$ cat config.mk
export PLATFORM = ihp-sg13g2
export DESIGN_NAME = code_loader_uart
export DESIGN_NICKNAME = d
export VERILOG_FILES = /design/src/rtl/code_loader_uart.sv
export SDC_FILE = /design/constraint.sdc
export NUM_CORES = 1
export LEC_CHECK = 0
export BUFFER_PORTS_ARGS = -buffer_cell sg13g2_buf_4
export CAP_MARGIN = 20
export CORE_MARGIN = 20
export CORE_UTILIZATION = 58
export DETAILED_ROUTE_END_ITERATION = 12
export PLACE_DENSITY_LB_ADDON = 0.12
export SETUP_SLACK_MARGIN = 0.5
export SLEW_MARGIN = 25
export SYNTH_ARGS = -nofsm -noshare
export SYNTH_HDL_FRONTEND = slang
export SYNTH_SLANG_ARGS = --single-unit
$ cat constraint.sdc
create_clock -name iCLK -period 2 [get_ports iCLK]
set_input_delay 0.1 -clock iCLK [delete_from_list [all_inputs] [get_ports iCLK]]
set_output_delay 0.1 -clock iCLK [all_outputs]
set_load 0.005 [all_outputs]
$ cat src/rtl/code_loader_uart.sv
// UART program loader: decodes framed program images from iRxD and writes them
// word-by-word into code memory while holding the CPU in reset.
module code_loader_uart #(
  parameter int unsigned CLK_FREQ       = 50000000,
  parameter int unsigned BAUD           = 115200,
  parameter logic [63:0] ADDR_BASE      = 64'h0000_0000_0040_0000,
  parameter int unsigned MAX_WORDS      = 4096,
  parameter int unsigned TIMEOUT_CYCLES = 16 * (CLK_FREQ / BAUD) * 10
) (
  input  logic        iCLK,
  input  logic        iRST,
  input  logic        iRxD,
  input  logic        iEnable,
  output logic        oCPUHold,
  output logic        oIwWriteEnable,
  output logic [3:0]  oIwByteEnable,
  output logic [63:0] oIwAddress,
  output logic [63:0] oIwWriteData,
  output logic        oBusy,
  output logic        oDone,
  output logic        oError,
  output logic [15:0] oWordCount
);

  localparam int unsigned CLKS_PER_BIT = CLK_FREQ / BAUD;
  localparam int unsigned HALF_BIT     = (CLKS_PER_BIT / 2 > 0) ? CLKS_PER_BIT / 2 : 1;
  localparam logic [31:0] BIT_LAST     = 32'(CLKS_PER_BIT - 1);
  localparam logic [31:0] HALF_LAST    = 32'(HALF_BIT - 1);
  localparam logic [7:0]  SYNC_BYTE    = 8'hA5;

  typedef enum logic [1:0] {RX_IDLE, RX_START, RX_DATA, RX_STOP} rx_state_t;

  typedef enum logic [2:0] {
    S_IDLE, S_CNT_LO, S_CNT_HI, S_DATA, S_CHK, S_DONE, S_ERROR
  } state_t;

  // ---------------- UART receiver ----------------
  rx_state_t   r_rx_state, w_rx_next;
  logic        r_rx_meta, r_rx_sync, r_rx_prev;
  logic [31:0] r_rx_cnt;
  logic [2:0]  r_rx_bit;
  logic [7:0]  r_rx_shift;
  logic        r_byte_valid, r_frame_err;
  logic [7:0]  r_byte;
  logic        w_bit_tick, w_half_tick;

  assign w_bit_tick  = (r_rx_cnt == BIT_LAST);
  assign w_half_tick = (r_rx_cnt == HALF_LAST);

  // Synchroniser flops reset to the idle-high line level so reset release
  // never looks like a start bit.
  always_ff @(posedge iCLK or negedge iRST) begin
    if (!iRST) begin
      r_rx_meta <= 1'b1;
      r_rx_sync <= 1'b1;
      r_rx_prev <= 1'b1;
    end else begin
      // NOTE: non-blocking assignments let every flop sample the pre-edge
      // value, which is what makes this a real two-stage synchroniser.
      r_rx_meta <= iRxD;
      r_rx_sync <= r_rx_meta;
      r_rx_prev <= r_rx_sync;
    end
  end

  always_comb begin
    // NOTE: default assignment first so no path through the case infers a latch.
    w_rx_next = r_rx_state;
    unique case (r_rx_state)
      RX_IDLE:  if (r_rx_prev && !r_rx_sync) w_rx_next = RX_START;
      RX_START: if (w_half_tick) w_rx_next = r_rx_sync ? RX_IDLE : RX_DATA;
      RX_DATA:  if (w_bit_tick && r_rx_bit == 3'd7) w_rx_next = RX_STOP;
      RX_STOP:  if (w_bit_tick) w_rx_next = RX_IDLE;
      default:  w_rx_next = RX_IDLE;
    endcase
  end

  always_ff @(posedge iCLK or negedge iRST) begin
    if (!iRST) r_rx_state <= RX_IDLE;
    else       r_rx_state <= w_rx_next;
  end

  always_ff @(posedge iCLK or negedge iRST) begin
    if (!iRST) begin
      r_rx_cnt     <= '0;
      r_rx_bit     <= '0;
      r_rx_shift   <= '0;
      r_byte_valid <= 1'b0;
      r_frame_err  <= 1'b0;
      r_byte       <= '0;
    end else begin
      r_byte_valid <= 1'b0;
      r_frame_err  <= 1'b0;
      unique case (r_rx_state)
        RX_IDLE: begin
          r_rx_cnt <= '0;
          r_rx_bit <= '0;
        end
        RX_START: r_rx_cnt <= w_half_tick ? '0 : r_rx_cnt + 32'd1;
        RX_DATA: begin
          if (w_bit_tick) begin
            r_rx_cnt   <= '0;
            r_rx_shift <= {r_rx_sync, r_rx_shift[7:1]};
            r_rx_bit   <= r_rx_bit + 3'd1;
          end else begin
            r_rx_cnt <= r_rx_cnt + 32'd1;
          end
        end
        RX_STOP: begin
          if (w_bit_tick) begin
            r_rx_cnt <= '0;
            if (r_rx_sync) begin
              r_byte_valid <= 1'b1;
              r_byte       <= r_rx_shift;
            end else begin
              r_frame_err <= 1'b1;
            end
          end else begin
            r_rx_cnt <= r_rx_cnt + 32'd1;
          end
        end
        default: r_rx_cnt <= '0;
      endcase
    end
  end

  // ---------------- Frame loader ----------------
  state_t      r_state, w_state_next;
  logic [7:0]  r_count_lo;
  logic [15:0] r_count_n;
  logic [31:0] r_word;
  logic [1:0]  r_byte_idx;
  logic [7:0]  r_chk;
  logic [15:0] r_word_count;
  logic [31:0] r_idle_cnt;
  logic        r_we, r_hold, r_busy, r_done, r_error;
  logic [63:0] r_addr, r_wdata;

  logic        w_in_frame, w_timeout, w_abort, w_n_bad, w_word_done, w_last_word;
  logic        w_start, w_enter_done, w_enter_err;
  logic [15:0] w_n_rx;

  assign w_in_frame  = (r_state == S_CNT_LO) || (r_state == S_CNT_HI) ||
                       (r_state == S_DATA)   || (r_state == S_CHK);
  assign w_timeout   = (r_idle_cnt >= TIMEOUT_CYCLES);
  assign w_abort     = w_in_frame && (!iEnable || r_frame_err || w_timeout);
  assign w_n_rx      = {r_byte, r_count_lo};
  assign w_n_bad     = (w_n_rx == 16'd0) || (32'(w_n_rx) > MAX_WORDS);
  assign w_word_done = (r_state == S_DATA) && r_byte_valid && (r_byte_idx == 2'd3) && !w_abort;
  assign w_last_word = ((r_word_count + 16'd1) == r_count_n);

  always_comb begin
    w_state_next = r_state;
    unique case (r_state)
      S_IDLE:   if (r_byte_valid && r_byte == SYNC_BYTE && iEnable) w_state_next = S_CNT_LO;
      S_CNT_LO: if (r_byte_valid) w_state_next = S_CNT_HI;
      S_CNT_HI: if (r_byte_valid) w_state_next = w_n_bad ? S_ERROR : S_DATA;
      S_DATA:   if (w_word_done && w_last_word) w_state_next = S_CHK;
      S_CHK:    if (r_byte_valid) w_state_next = (r_byte == r_chk) ? S_DONE : S_ERROR;
      S_DONE:   w_state_next = S_IDLE;
      S_ERROR:  w_state_next = S_IDLE;
      default:  w_state_next = S_IDLE;
    endcase
    if (w_abort) w_state_next = S_ERROR;
  end

  always_ff @(posedge iCLK or negedge iRST) begin
    if (!iRST) r_state <= S_IDLE;
    else       r_state <= w_state_next;
  end

  assign w_start      = (r_state == S_IDLE) && (w_state_next == S_CNT_LO);
  assign w_enter_done = (r_state == S_CHK) && (w_state_next == S_DONE);
  assign w_enter_err  = (r_state != S_ERROR) && (w_state_next == S_ERROR);

  always_ff @(posedge iCLK or negedge iRST) begin
    if (!iRST) begin
      r_count_lo   <= '0;
      r_count_n    <= '0;
      r_word       <= '0;
      r_byte_idx   <= '0;
      r_chk        <= '0;
      r_word_count <= '0;
      r_idle_cnt   <= '0;
      r_we         <= 1'b0;
      r_hold       <= 1'b0;
      r_busy       <= 1'b0;
      r_done       <= 1'b0;
      r_error      <= 1'b0;
      r_addr       <= ADDR_BASE;
      r_wdata      <= '0;
    end else begin
      r_we <= 1'b0;

      if (w_start || r_byte_valid || !w_in_frame) r_idle_cnt <= '0;
      else                                        r_idle_cnt <= r_idle_cnt + 32'd1;

      if (w_start) begin
        r_hold       <= 1'b1;
        r_busy       <= 1'b1;
        r_done       <= 1'b0;
        r_error      <= 1'b0;
        r_word_count <= '0;
        r_chk        <= '0;
        r_byte_idx   <= '0;
      end

      if (r_byte_valid && !w_abort) begin
        unique case (r_state)
          S_CNT_LO: r_count_lo <= r_byte;
          S_CNT_HI: r_count_n  <= w_n_rx;
          S_DATA: begin
            // Bytes enter at the top, so after four shifts byte k sits at [8k+7:8k].
            r_word     <= {r_byte, r_word[31:8]};
            r_chk      <= r_chk ^ r_byte;
            r_byte_idx <= r_byte_idx + 2'd1;
          end
          default: ;
        endcase
      end

      if (w_word_done) begin
        r_we         <= 1'b1;
        r_addr       <= ADDR_BASE + {46'd0, r_word_count, 2'b00};
        r_wdata      <= {32'd0, r_byte, r_word[31:8]};
        r_word_count <= r_word_count + 16'd1;
      end

      if (w_enter_done) begin
        r_done <= 1'b1;
        r_busy <= 1'b0;
        r_hold <= 1'b0;
      end

      // Hold stays asserted on error: code memory is only partly overwritten.
      if (w_enter_err) begin
        r_error <= 1'b1;
        r_busy  <= 1'b0;
      end
    end
  end

  assign oCPUHold       = r_hold;
  assign oIwWriteEnable = r_we;
  assign oIwByteEnable  = 4'b1111;
  assign oIwAddress     = r_addr;
  assign oIwWriteData   = r_wdata;
  assign oBusy          = r_busy;
  assign oDone          = r_done;
  assign oError         = r_error;
  assign oWordCount     = r_word_count;

endmodule

== Word level (Yosys, flattened, before mapping) ==
Cells that the tools add are included.

* Register bits after elaboration: 276
* Latch bits: 0
* RAM bits: 0
* Bits in read-only memories: 0
* Output and inout bits: 153
* Memories: 0

* Add/sub/neg operators: 6
* Multiply operators: 0
* Divide/modulo/power cells: 0
* $lt $le $gt $ge: 2
* Equality and inequality tests: 23
* Shifts and indexed selects: 0
* Multiplexer cells: 42
* Bitwise operators: 1
* Reduce and logical (&&, ||, !) cells: 41

{| class="wikitable"
|+ Operators by type and width
! operator !! number
|-
| 32-bit two-way mux || 3
|-
| 32-bit case mux with 3 select lines || 1
|-
| 32-bit by 1-bit adder with 32-bit output, second input constant || 2
|-
| 32-bit by 8-bit == test with 1-bit output, second input constant || 1
|-
| 32-bit by 9-bit == test with 1-bit output, second input constant || 1
|-
| 32-bit by 17-bit >= comparator with 1-bit output, second input constant || 1
|-
| 16-bit two-way mux || 2
|-
| 23-bit by 18-bit adder with 24-bit output, first input constant || 1
|-
| 3-bit two-way mux || 8
|-
| 8-bit two-way mux || 3
|-
| 2-bit two-way mux || 9
|-
| 16-bit by 1-bit adder with 16-bit output, second input constant || 1
|-
| 16-bit == test || 1
|-
| 16-bit by 13-bit > comparator with 1-bit output, second input constant || 1
|-
| 16-bit zero test || 1
|-
| 3-bit case mux with 5 select lines || 1
|-
| 1-bit logical AND || 13
|-
| 1-bit two-way mux || 13
|-
| 3-bit == test, second input constant || 4
|-
| 2-bit != test, second input constant || 5
|-
| 2-bit AND reduction || 5
|-
| 8-bit == test || 1
|-
| 8-bit == test, second input constant || 1
|-
| 1-bit logical OR || 8
|-
| other kinds (18) || 28
|}

== Longest topological paths before layout ==
Gate-level depths: netlist of the first run.

* Depth after elaboration: 16
* Gate-level depth with buffers: 11

== Worst setup path before layout of the first run ==
No wires, ideal clock.

* Kind: flip-flop to flip-flop
* Start point: register r_idle_cnt[0]
* End point: register r_idle_cnt[31]
* Setup time: 0.119 ns
* Arrival: 1.590 ns
* Required time: 1.881 ns
* Setup slack: 0.291 ns
* Stages on the path, launching flop included: 11
* Clock period less this slack: 1.709 ns
* Path through: dfrbpq_1 -> and4_1 -> buf_2 -> nand4_1 -> or4_1 -> nor4_2 -> and3_1 -> buf_2 -> and4_1 -> xnor2_1 -> nor2_1

* Longest elaborated chain between the ends: 14

{| class="wikitable"
|+ RTL lines
! item !! RTL line !! RTL
|-
| from (decl) || 135 || <nowiki>logic [31:0] r_idle_cnt;</nowiki>
|-
| from (signal assigned) || 196 || <nowiki>else r_idle_cnt <= r_idle_cnt + 32'd1;</nowiki>
|-
| 32-bit by 17-bit >= comparator with 1-bit output || 145 || <nowiki>assign w_timeout = (r_idle_cnt >= TIMEOUT_CYCLES);</nowiki>
|-
| 1-bit logical OR || 146 || <nowiki>assign w_abort = w_in_frame && (!iEnable || r_frame_err || w_timeout);</nowiki>
|-
| 1-bit logical AND || 146 ||
|-
| 1-bit zero test || 149 || <nowiki>assign w_word_done = (r_state == S_DATA) && r_byte_valid && (r_byte_idx == 2'd3) && !w_abort;</nowiki>
|-
| 1-bit logical AND || 149 ||
|-
| 1-bit logical AND || 158 || <nowiki>S_DATA: if (w_word_done && w_last_word) w_state_next = S_CHK;</nowiki>
|-
| 3-bit two-way mux || 158 ||
|-
| 3-bit case mux with 5 select lines || 154 || <nowiki>unique case (r_state)</nowiki>
|-
| 3-bit two-way mux || 164 || <nowiki>if (w_abort) w_state_next = S_ERROR;</nowiki>
|-
| 3-bit by 1-bit == test with 1-bit output || 172 || <nowiki>assign w_start = (r_state == S_IDLE) && (w_state_next == S_CNT_LO);</nowiki>
|-
| 1-bit logical AND || 172 ||
|-
| 1-bit logical OR (2 in a row) || 195 || <nowiki>if (w_start || r_byte_valid || !w_in_frame) r_idle_cnt <= '0;</nowiki>
|-
| 32-bit two-way mux * || 195 ||
|}

Mark *: on every way between the ends. The rest lies on a longest branch, timed or not.
A chain may end at the register's enable or synchronous reset.

== Worst setup path after layout of the first run ==
* Start point: register r_word_count[0], in the netlist oWordCount[0]
* End point: register r_busy, in the netlist oBusy

* Longest elaborated chain between the ends: 10

{| class="wikitable"
|+ RTL lines
! item !! RTL line !! RTL
|-
| from (decl) || 134 || <nowiki>logic [15:0] r_word_count;</nowiki>
|-
| from (signal assigned) || 226 || <nowiki>r_word_count <= r_word_count + 16'd1;</nowiki>
|-
| 16-bit by 1-bit adder with 16-bit output * || 150 || <nowiki>assign w_last_word = ((r_word_count + 16'd1) == r_count_n);</nowiki>
|-
| 16-bit == test * || 150 ||
|-
| 1-bit logical AND * || 158 ||
|-
| 3-bit two-way mux * || 158 ||
|-
| 3-bit case mux with 5 select lines * || 154 ||
|-
| 3-bit two-way mux * || 164 ||
|-
| 3-bit == test || 173 || <nowiki>assign w_enter_done = (r_state == S_CHK) && (w_state_next == S_DONE);</nowiki>
|-
| 1-bit logical AND || 173 ||
|-
| 1-bit two-way mux || 229 || <nowiki>if (w_enter_done) begin</nowiki>
|-
| 1-bit two-way mux || 236 || <nowiki>if (w_enter_err) begin</nowiki>
|-
| to (signal assigned) || 187 || <nowiki>r_busy <= 1'b0;</nowiki>
|-
| to (signal assigned) || 231 || <nowiki>r_busy <= 1'b0;</nowiki>
|-
| to (signal assigned) || 238 || <nowiki>r_busy <= 1'b0;</nowiki>
|-
| to (decl) || 136 || <nowiki>logic r_we, r_hold, r_busy, r_done, r_error;</nowiki>
|}

Marks and branches as above.

==> results of run 1 <==
-- synthesized netlist by cell type, types with 4 or more instances --
cell,instances
nor4_2,4
buf_2,18
nor2b_1,12
nand2_1,59
a21oi_1,10
a221oi_1,5
a21o_1,6
and3_1,7
nand4_1,26
a22oi_1,8
nor4_1,22
buf_1,137
inv_1,33
nand3_1,32
nand3b_1,4
and2_1,16
dfrbpq_1,220
xor2_1,39
and4_1,14
xnor2_1,42
nor2_1,113
o21ai_1,64
nand2b_1,28
buf_8,5
nor3_1,17
mux2_1,107
-- worst max-delay path by stage --
| stage | start | end | slack (ns) |
|---|---|---|---|
| 3_5_place_dp | r_byte_valid | oIwAddress[11] | 0.19 |
| 5_1_grt | oWordCount[0] | oDone | 0.29 |
| 4_1_cts | oWordCount[1] | oDone | 0.42 |
| 2_1_floorplan | r_idle_cnt[3] | r_idle_cnt[31] | 0.41 |
| 6_report | oWordCount[0] | oBusy | 0.39 |
| 3_3_place_gp | r_byte_valid | oIwAddress[11] | 0.19 |
-- layout by cell type, fill, tap and decap left out, types with 14 or more instances in the layout --
cell type	synthesis	layout
dfrbpq_2	0	45
inv_1	33	33
nor2_1	113	105
nand4_1	26	26
nand3_1	32	32
xnor2_1	42	42
buf_1	137	162
mux2_1	107	107
xor2_1	39	39
dfrbpq_1	220	175
o21ai_1	64	64
buf_4	3	86
buf_16	0	28
buf_2	18	19
nand2_1	59	52
nand2b_1	28	27
nor4_2	4	14
tielo	1	79
-- power by group --
part	switching, mW	total (mW)	internal (mW)
clock network	1.18	3.39	2.21
registers	0.0276	6.03	6.00
logic	0.242	0.344	0.102
-- area by class of cell --
| class | count | share of cell area, % |
|---|---|---|
| multi-input cells | 645 | 32.2 |
| repair buffers | 275 | 11.9 |
| clock buffers | 33 | 5.95 |
| clock inverters | 1 | 0.0466 |
| tie cells | 84 | 2.61 |
| flip-flops and latches | 220 | 46.5 |
| inverters | 33 | 0.769 |
-- per-layer routing --
layer   vias up  share of wire [%]  routed length (µm)  track usage [%]
Metal1     4038                  -                   -                -
Metal2     3410                 56               18900             22.1
Metal3      146                 42               14200             13.2
Metal4        0                2.3                 796           0.0347
Metal5        -                  0                   0                0
-- cell families (layout without fill, tap and decap cells) --
logic type,after synthesis,count (layout),synth area share [%]
AND/OR/NAND/NOR,363,363,16.7
flip-flops,220,220,55.0
buffers and inverters,196,342,7.65
multiplexers,107,107,9.91
AO/OA/AOI/OAI,94,94,4.70
XOR/XNOR,81,81,6.00
other,2,84,0.0741
-- registers in the layout, summed over array words and instances (netlist names), 2 cells and up --
register,count
oIwAddress,16
oIwWriteData,32
oWordCount,16
r_byte,8
r_byte_idx,2
r_chk,8
r_count_lo,8
r_count_n,16
r_idle_cnt,32
r_rx_bit,3
r_rx_cnt,32
r_rx_shift,8
r_rx_state,2
r_state,3
r_word,24
-- through the flow --
stage	total power, mW	std cells	hold WS [ns]	util, %
floorplan	6.27	1145	0.151	-
global placement	6.37	1157	0.187	63.5
detailed placement	6.38	1157	0.198	63.5
CTS	9.78	1236	0.00753	69.4
global route	10.0	1291	0.211	71.7
finish	9.77	1291	0.203	71.7
-- repair_timing --
action | 4_1_cts | 5_1_grt
pin swaps | 32 | 45
hold buffers | 1 | 1
hold endpoints to repair | 1 | 1
resized for setup | 49 | 71
endpoints found under the setup margin | 140 | 156
setup buffers | 44 | 54
==> flow_summary.json, run 1 <==
{
  "ys.flop_type": "dfrbpq_1",
  "cts_sinks": 220,
  "clock_latency_ns": 0.30,
  "stdcell_area_um2": 23300,
  "end_kind": "flip-flop",
  "layout.nets": 1296,
  "grt_usage_pct": 8.59,
  "finalSetupTns_ns": 0,
  "dr_total_vias": 7594,
  "synth.cell_area_um2": 19600,
  "synth_area_leaders": "dfrbpq_1 55%, mux2_1 9.9%, buf_1 5.1%",
  "ios": 157,
  "yosysUniqueCellTypes": 35,
  "slew_headroom_pct": 88.5,
  "drtPass1Iterations": 4,
  "crit_family": "simple AND/OR/NAND/NOR gates",
  "gp_congestion": 0.571,
  "grt_pass1_wl_um": 52200,
  "worst-path-max-fanout": 5,
  "cts_buffers": 33,
  "r2r_end": "oBusy",
  "path_common_cell": "buf_1",
  "yosysTopAreaCellShare_pct": 55.0,
  "portBuffers": 72,
  "worstPathRequired_ns": 2.16,
  "coreArea_um2": 32600,
  "power_density_nw_per_um2": 419,
  "die_y_um": 224,
  "grt_max_degree": 9,
  "final.fill_count": 1408,
  "holdPathStages": 0,
  "tightest_slew_ns": 0.288,
  "rsz0062_at_grt": "true",
  "clock_path_buffers": 3,
  "fmax_mhz": 620,
  "startpoint_type": "flip-flop",
  "diodes": 0,
  "area_delta_synth_final_pct": 19.1,
  "grt_antenna_before_repair": 0,
  "status": "completed",
  "clk_pin_slew_ns": 0.03,
  "crit_buf_inv": 3,
  "wl_per_cell_um": 26.3,
  "hp-start": "r_rx_meta",
  "maxSlewViolCount": 0,
  "post-route-period-util_pct": 80.7,
  "root_buffer": "buf_8",
  "place_area_um2": 20700,
  "overflow": 0,
  "path_class": "flip-flop to flip-flop",
  "setup_viol": 0,
  "ys_seq_area_share_pct": 55.0,
  "drc": 0,
  "r2r-start": "oWordCount[0]",
  "pre_cts_ws_ns": 0.185,
  "crit_chain": "nand4_1 -> buf_4 -> nor3_2 -> buf_1 -> buf_1 -> and2_1 -> nor4_2 -> a221oi_1 -> a21o_2 -> nand3b_1 -> a22oi_1",
  "place_hpwl_um": 24800,
  "regArea_um2": 10900,
  "hp-class": "flip-flop to flip-flop",
  "dr.first_iter.drc_count": 363,
  "cp_num_cells": 11,
  "grt_pass1_vias": 7805,
  "ant_nets": 0,
  "die_x_um": 224,
  "via_per_inst": 5.88,
  "clock_skew_ns": 0.00634,
  "rrSetupSlack_ns": 0.39,
  "drive_gt1_share_pct": 18.4,
  "finalHoldViolCount": 0,
  "wirelength_um": 33900,
  "die_area_um2": 50100,
  "ys_ff_latch": 220,
  "drv_fanout": 0,
  "r2r_cells": 11,
  "cap_violations": 0,
  "synthesis.instances": 1063,
  "p_leak_nw": 745,
  "htreeDepth": 2,
  "synth_warnings": 1,
  "period_needed_ns": 1.61,
  "vdd_drop_max_v": 0.00969,
  "cts_tree": "built",
  "setup_ws_ns": 0.386,
  "tap_cells": 0,
  "avgSynthCellArea_um2": 18.4,
  "yosysTopAreaCell": "dfrbpq_1",
  "cpMaxStageDelayCell": "dfrbpq_2",
  "start_util_pct": 60.2,
  "multi_input_area_um2": 7530,
  "cp.arrival_ns": 1.78,
  "rows": 47,
  "worst_hold_path.endpoint": "r_rx_sync",
  "max_stage_delay_ns": 0.21
}
(Power assumes the default switching activity.)
==> inputs of run 2 (changes only) <==
--- a/config.mk
+++ b/config.mk
@@ -8,7 +8,7 @@
 export BUFFER_PORTS_ARGS = -buffer_cell sg13g2_buf_4
 export CAP_MARGIN = 20
 export CORE_MARGIN = 20
-export CORE_UTILIZATION = 58
+export CORE_UTILIZATION = 52
 export DETAILED_ROUTE_END_ITERATION = 12
 export PLACE_DENSITY_LB_ADDON = 0.12
 export SETUP_SLACK_MARGIN = 0.5
==> constraint.sdc (replaced) <==
create_clock -name iCLK -period 1.4 [get_ports iCLK]
set_input_delay 0.07 -clock iCLK [delete_from_list [all_inputs] [get_ports iCLK]]
set_output_delay 0.07 -clock iCLK [all_outputs]
set_load 0.005 [all_outputs]
==> flow_summary.json, run 2 (same netlist as run 1, synthesis figures left out) <==
{
  "switchingPower_mw": 2.10,
  "layout_common_cells": "220 x buf_1, 204 x dfrbpq_1, 107 x mux2_1",
  "place_inst": 1323,
  "htreeDepth": 2,
  "clock_path_buffers": 3,
  "cts_tree": "built",
  "pre_cts_ws_ns": -0.282,
  "die_x_um": 234,
  "grt_antenna_before_repair": 0,
  "dr_total_vias": 7989,
  "die_y_um": 234,
  "rsz0062_at_grt": "true",
  "overflow": 0,
  "final.fill_count": 1598,
  "area_delta_synth_final_pct": 33.0,
  "finalNonFillerCells": 1439,
  "start_util_pct": 53.5,
  "post-route-period-util_pct": 116,
  "setup_viol": 40,
  "rows": 50,
  "diodes": 0,
  "die_area_um2": 54800,
  "pwr-share-seq_pct": 61.4,
  "dr.first_iter.drc_count": 320,
  "via_per_inst": 5.55,
  "clkPwrFrac_pct": 34.7,
  "cts_buffers": 33,
  "finalSetupTns_ns": -3.38,
  "portBuffers": 72,
  "hp-class": "flip-flop to flip-flop",
  "root_buffer": "buf_8",
  "wirelength_um": 35900,
  "ios": 157,
  "final_common_cell": "buf_1",
  "clock_skew_ns": 0.00573,
  "regArea_um2": 10800,
  "r2r_end": "oDone",
  "p_int_mw": 11.9,
  "finish.utilization_pct": 71.1,
  "fin_total_pwr_mw": 14.0,
  "path_class": "flip-flop to flip-flop",
  "tightest_slew_ns": 0.372,
  "drc": 0,
  "holdPathStages": 0,
  "layout.nets": 1444,
  "end_kind": "flip-flop",
  "worst_hold_path.endpoint": "r_rx_sync",
  "grt_max_degree": 9,
  "switching_share_pct": 15.0,
  "cp.arrival_ns": 1.80,
  "place_hpwl_um": 26400,
  "fmax_mhz": 617,
  "multi_input_area_um2": 7740,
  "stdcell_area_um2": 26100,
  "grt_usage_pct": 8.37,
  "p_leak_nw": 883,
  "drive_gt1_share_pct": 24.9,
  "clk_pin_slew_ns": 0.03,
  "worst-path-max-fanout": 4,
  "drv_fanout": 0,
  "power_density_nw_per_um2": 538,
  "status": "complete, but fails checks",
  "violations": "negative setup slack",
  "grt_pass1_wl_um": 55600,
  "ant_nets": 0,
  "r2r-start": "oWordCount[2]",
  "rrSetupSlack_ns": -0.22,
  "hold_slack_ns": 0.191,
  "startpoint_type": "flip-flop",
  "p_comb_share_pct": 3.9,
  "setup_ws_ns": -0.222,
  "finalHoldViolCount": 0,
  "hp-start": "r_rx_meta",
  "slew_headroom_pct": 85.2,
  "cap_violations": 0,
  "gp_congestion": 0.544,
  "tap_cells": 0,
  "period_needed_ns": 1.62,
  "place_area_um2": 22400,
  "grt_pass1_vias": 8284,
  "maxSlewViolCount": 0,
  "coreArea_um2": 36700,
  "wl_per_cell_um": 24.9,
  "drtPass1Iterations": 4,
  "r2r_cells": 11,
  "clock_latency_ns": 0.30,
  "vdd_drop_max_v": 0.00932,
  "worstPathRequired_ns": 1.58,
  "cts_sinks": 220
}
==> run 2: cell types whose count changed in the layout (fill, tap and decap cells not counted), sizes merged <==
cell,change
buf,+148
==> run 2: critical path, stage by stage (launching register included) <==
cell and delay, ns:
dfrbpq_1 0.18, nand4_1 0.16, buf_4 0.13, nor4_2 0.11
buf_2 0.13, nor4_1 0.05, a21oi_1 0.09, a221oi_1 0.08
buf_2 0.11, a21o_2 0.15, a221oi_1 0.20, a21o_1 0.12
==> run 2: how the worst max path moves through the flow <==
| stage | from | endpoint | slack [ns] | depth (start not counted) |
|---|---|---|---|---|
| CTS | oWordCount[4] | oDone | -0.25 | 11 |
| detailed placement | oWordCount[5] | oDone | -0.28 | 9 |
| global placement | oWordCount[5] | oDone | -0.25 | 9 |
| finish | oWordCount[2] | oDone | -0.22 | 11 |
| floorplan | r_idle_cnt[3] | r_idle_cnt[31] | -0.19 | 10 |
| global route | oWordCount[4] | oDone | -0.36 | 11 |
==> run 2: metal layers <==
metal | track usage (%) | wire length, µm
Metal5 | 0 | 0
Metal2 | 21.8 | 20300
Metal4 | 0.104 | 800
Metal3 | 12.6 | 14800
==> run 2: cell type report <==
class | instances | share of cell area (%)
Inverter | 33 | 0.724
Clock inverter | 1 | 0.0418
Sequential cell | 220 | 41.5
Timing Repair Buffer | 423 | 20.4
Multi-Input combinational cell | 645 | 29.7
Tie cell | 84 | 2.34
Clock buffer | 33 | 5.33
==> run 2: power groups by stage <==
stage          sequential (mW)  clock [mW]  combinational [mW]
3_3_place_gp              8.68           0               0.466
5_1_grt                   8.61        5.16               0.604
4_1_cts                   8.61        4.94               0.502
2_1_floorplan             8.66           0               0.306
3_5_place_dp              8.68           0               0.476
6_report                  8.61        4.86               0.541
==> run 2: what timing repair did <==
action,CTS,global route
endpoints found under the setup margin,219,249
pin swaps,64,37
gates resized for setup,162,69
setup buffers,60,20
endpoints found under the hold margin,4,0
hold buffers,2,0
==> inputs of run 3 (changes only) <==
--- a/config.mk
+++ b/config.mk
@@ -12,6 +12,7 @@
 export DETAILED_ROUTE_END_ITERATION = 12
 export PLACE_DENSITY_LB_ADDON = 0.12
 export SETUP_SLACK_MARGIN = 0.5
+export SKIP_LAST_GASP = 1
 export SLEW_MARGIN = 25
 export SYNTH_ARGS = -nofsm -noshare
 export SYNTH_HDL_FRONTEND = slang
==> flow_summary.json, run 3 (same netlist as run 1, synthesis figures left out) <==
{
  "via_per_inst": 5.59,
  "grt_max_degree": 9,
  "diodes": 0,
  "dr_total_vias": 8043,
  "cts_tree": "built",
  "htreeDepth": 2,
  "fin_total_pwr_mw": 14.0,
  "vdd_drop_max_v": 0.00924,
  "finalSetupTns_ns": -3.46,
  "rsz0062_at_grt": "true",
  "end_kind": "flip-flop",
  "status": "complete, but fails checks",
  "die_x_um": 234,
  "coreArea_um2": 36700,
  "finish.utilization_pct": 70.8,
  "wirelength_um": 36000,
  "post-route-period-util_pct": 116,
  "clock_skew_ns": 0.00727,
  "maxSlewViolCount": 0,
  "path_class": "flip-flop to flip-flop",
  "clock_path_buffers": 3,
  "rows": 50,
  "tightest_slew_ns": 0.368,
  "final_common_cell": "buf_1",
  "max_stage_delay_ns": 0.20,
  "r2r_cells": 11,
  "wl_per_cell_um": 25.0,
  "die_area_um2": 54800,
  "wl_metal2_um": 20400,
  "hp-class": "flip-flop to flip-flop",
  "drive_gt1_share_pct": 23.6,
  "setup_ws_ns": -0.220,
  "portBuffers": 72,
  "cap_violations": 0,
  "grt_pass1_wl_um": 55500,
  "tap_cells": 0,
  "drv_fanout": 0,
  "cts_buffers": 33,
  "clk_pin_slew_ns": 0.03,
  "drtPass1Iterations": 4,
  "finalHoldViolCount": 0,
  "overflow": 0,
  "wl_metal3_um": 14800,
  "grt_pass1_vias": 8277,
  "ant_nets": 0,
  "grt_usage_pct": 8.36,
  "start_util_pct": 53.5,
  "startpoint_type": "flip-flop",
  "holdPathStages": 0,
  "stdcell_area_um2": 25900,
  "die_y_um": 234,
  "cpMaxStageDelayCell": "a221oi_1",
  "worst-path-max-fanout": 4,
  "gp_congestion": 0.544,
  "worstPathRequired_ns": 1.58,
  "layout_common_cells": "225 x buf_1, 201 x dfrbpq_1, 107 x mux2_1",
  "setup_viol": 43,
  "root_buffer": "buf_8",
  "fmax_mhz": 617,
  "crit_chain": "nand4_1 -> buf_4 -> nor4_2 -> buf_2 -> nor4_1 -> a21oi_1 -> a221oi_1 -> buf_2 -> a21o_2 -> a221oi_1 -> a21o_1",
  "dr.first_iter.drc_count": 370,
  "slew_headroom_pct": 85.3,
  "grt_antenna_before_repair": 0,
  "top_layer": "Metal4",
  "drc": 0,
  "clock_latency_ns": 0.30,
  "cp.arrival_ns": 1.80,
  "area_delta_synth_final_pct": 32.4,
  "power_density_nw_per_um2": 540,
  "place_area_um2": 22400,
  "cts_sinks": 220,
  "violations": "negative setup slack",
  "routed-wl-metal4_um": 750,
  "period_needed_ns": 1.62,
  "place_hpwl_um": 26400,
  "p_leak_nw": 888,
  "ios": 157,
  "layout.nets": 1443
}
==> run 3: what timing repair did <==
item / in CTS / in global routing
cloned: 0 / 0
hold buffers: 2 / 0
setup endpoints to repair: 219 / 249
setup buffers: 60 / 19
hold endpoints to repair: 4 / 0
resized for setup: 144 / 66
pin swaps: 61 / 40
==> run 3: area by class of cell <==
class,instances,area (µm²)
tie,84,610
inverter,33,189
clock inverter,1,10.9
timing repair buffer,422,5250
fill,1603,10700
clock buffer,33,1390
sequential,220,10800
multi-input combinational,645,7680
==> run 3: power breakdown <==
part	internal (mW)	total, mW	switching (mW)
registers	8.57	8.61	0.0361
clock network	3.16	4.86	1.71
logic	0.178	0.537	0.359
==> run 3: final timing paths <==
check	end	slack [ns]	start
max reg2reg	oDone	-0.22	oWordCount[2]
max in group asynchronous	oIwWriteData[9]	0.54	iRST
min reg2reg	r_rx_sync	0.19	r_rx_meta
min in group asynchronous	r_rx_cnt[17]	0.36	iRST
max	oDone	-0.22	oWordCount[2]
min	r_rx_sync	0.19	r_rx_meta
==> run 3: worst max-delay path, delay by kind of cell, from the launching register on <==
family | cells | cell delay (ns)
compound gates | 5 | 0.64
buf+inv | 3 | 0.36
simple gates | 3 | 0.32
flops | 1 | 0.18
==> run 3: metal layers <==
metal	track usage (%)	up-vias
Metal5	0	-
Metal4	0.104	0
Metal3	12.6	141
Metal2	21.8	3561
Metal1	-	4341
==> run 3: through the flow <==
| step | instances | hold WS [ns] | setup slack [ns] |
|---|---|---|---|
| global route | 1438 | 0.202 | -0.373 |
| detailed placement | 1323 | 0.184 | -0.282 |
| CTS | 1419 | 0.192 | -0.246 |
| global placement | 1323 | 0.185 | -0.246 |
| finish | 1438 | 0.191 | -0.220 |
| floorplan | 1145 | 0.121 | -0.190 |
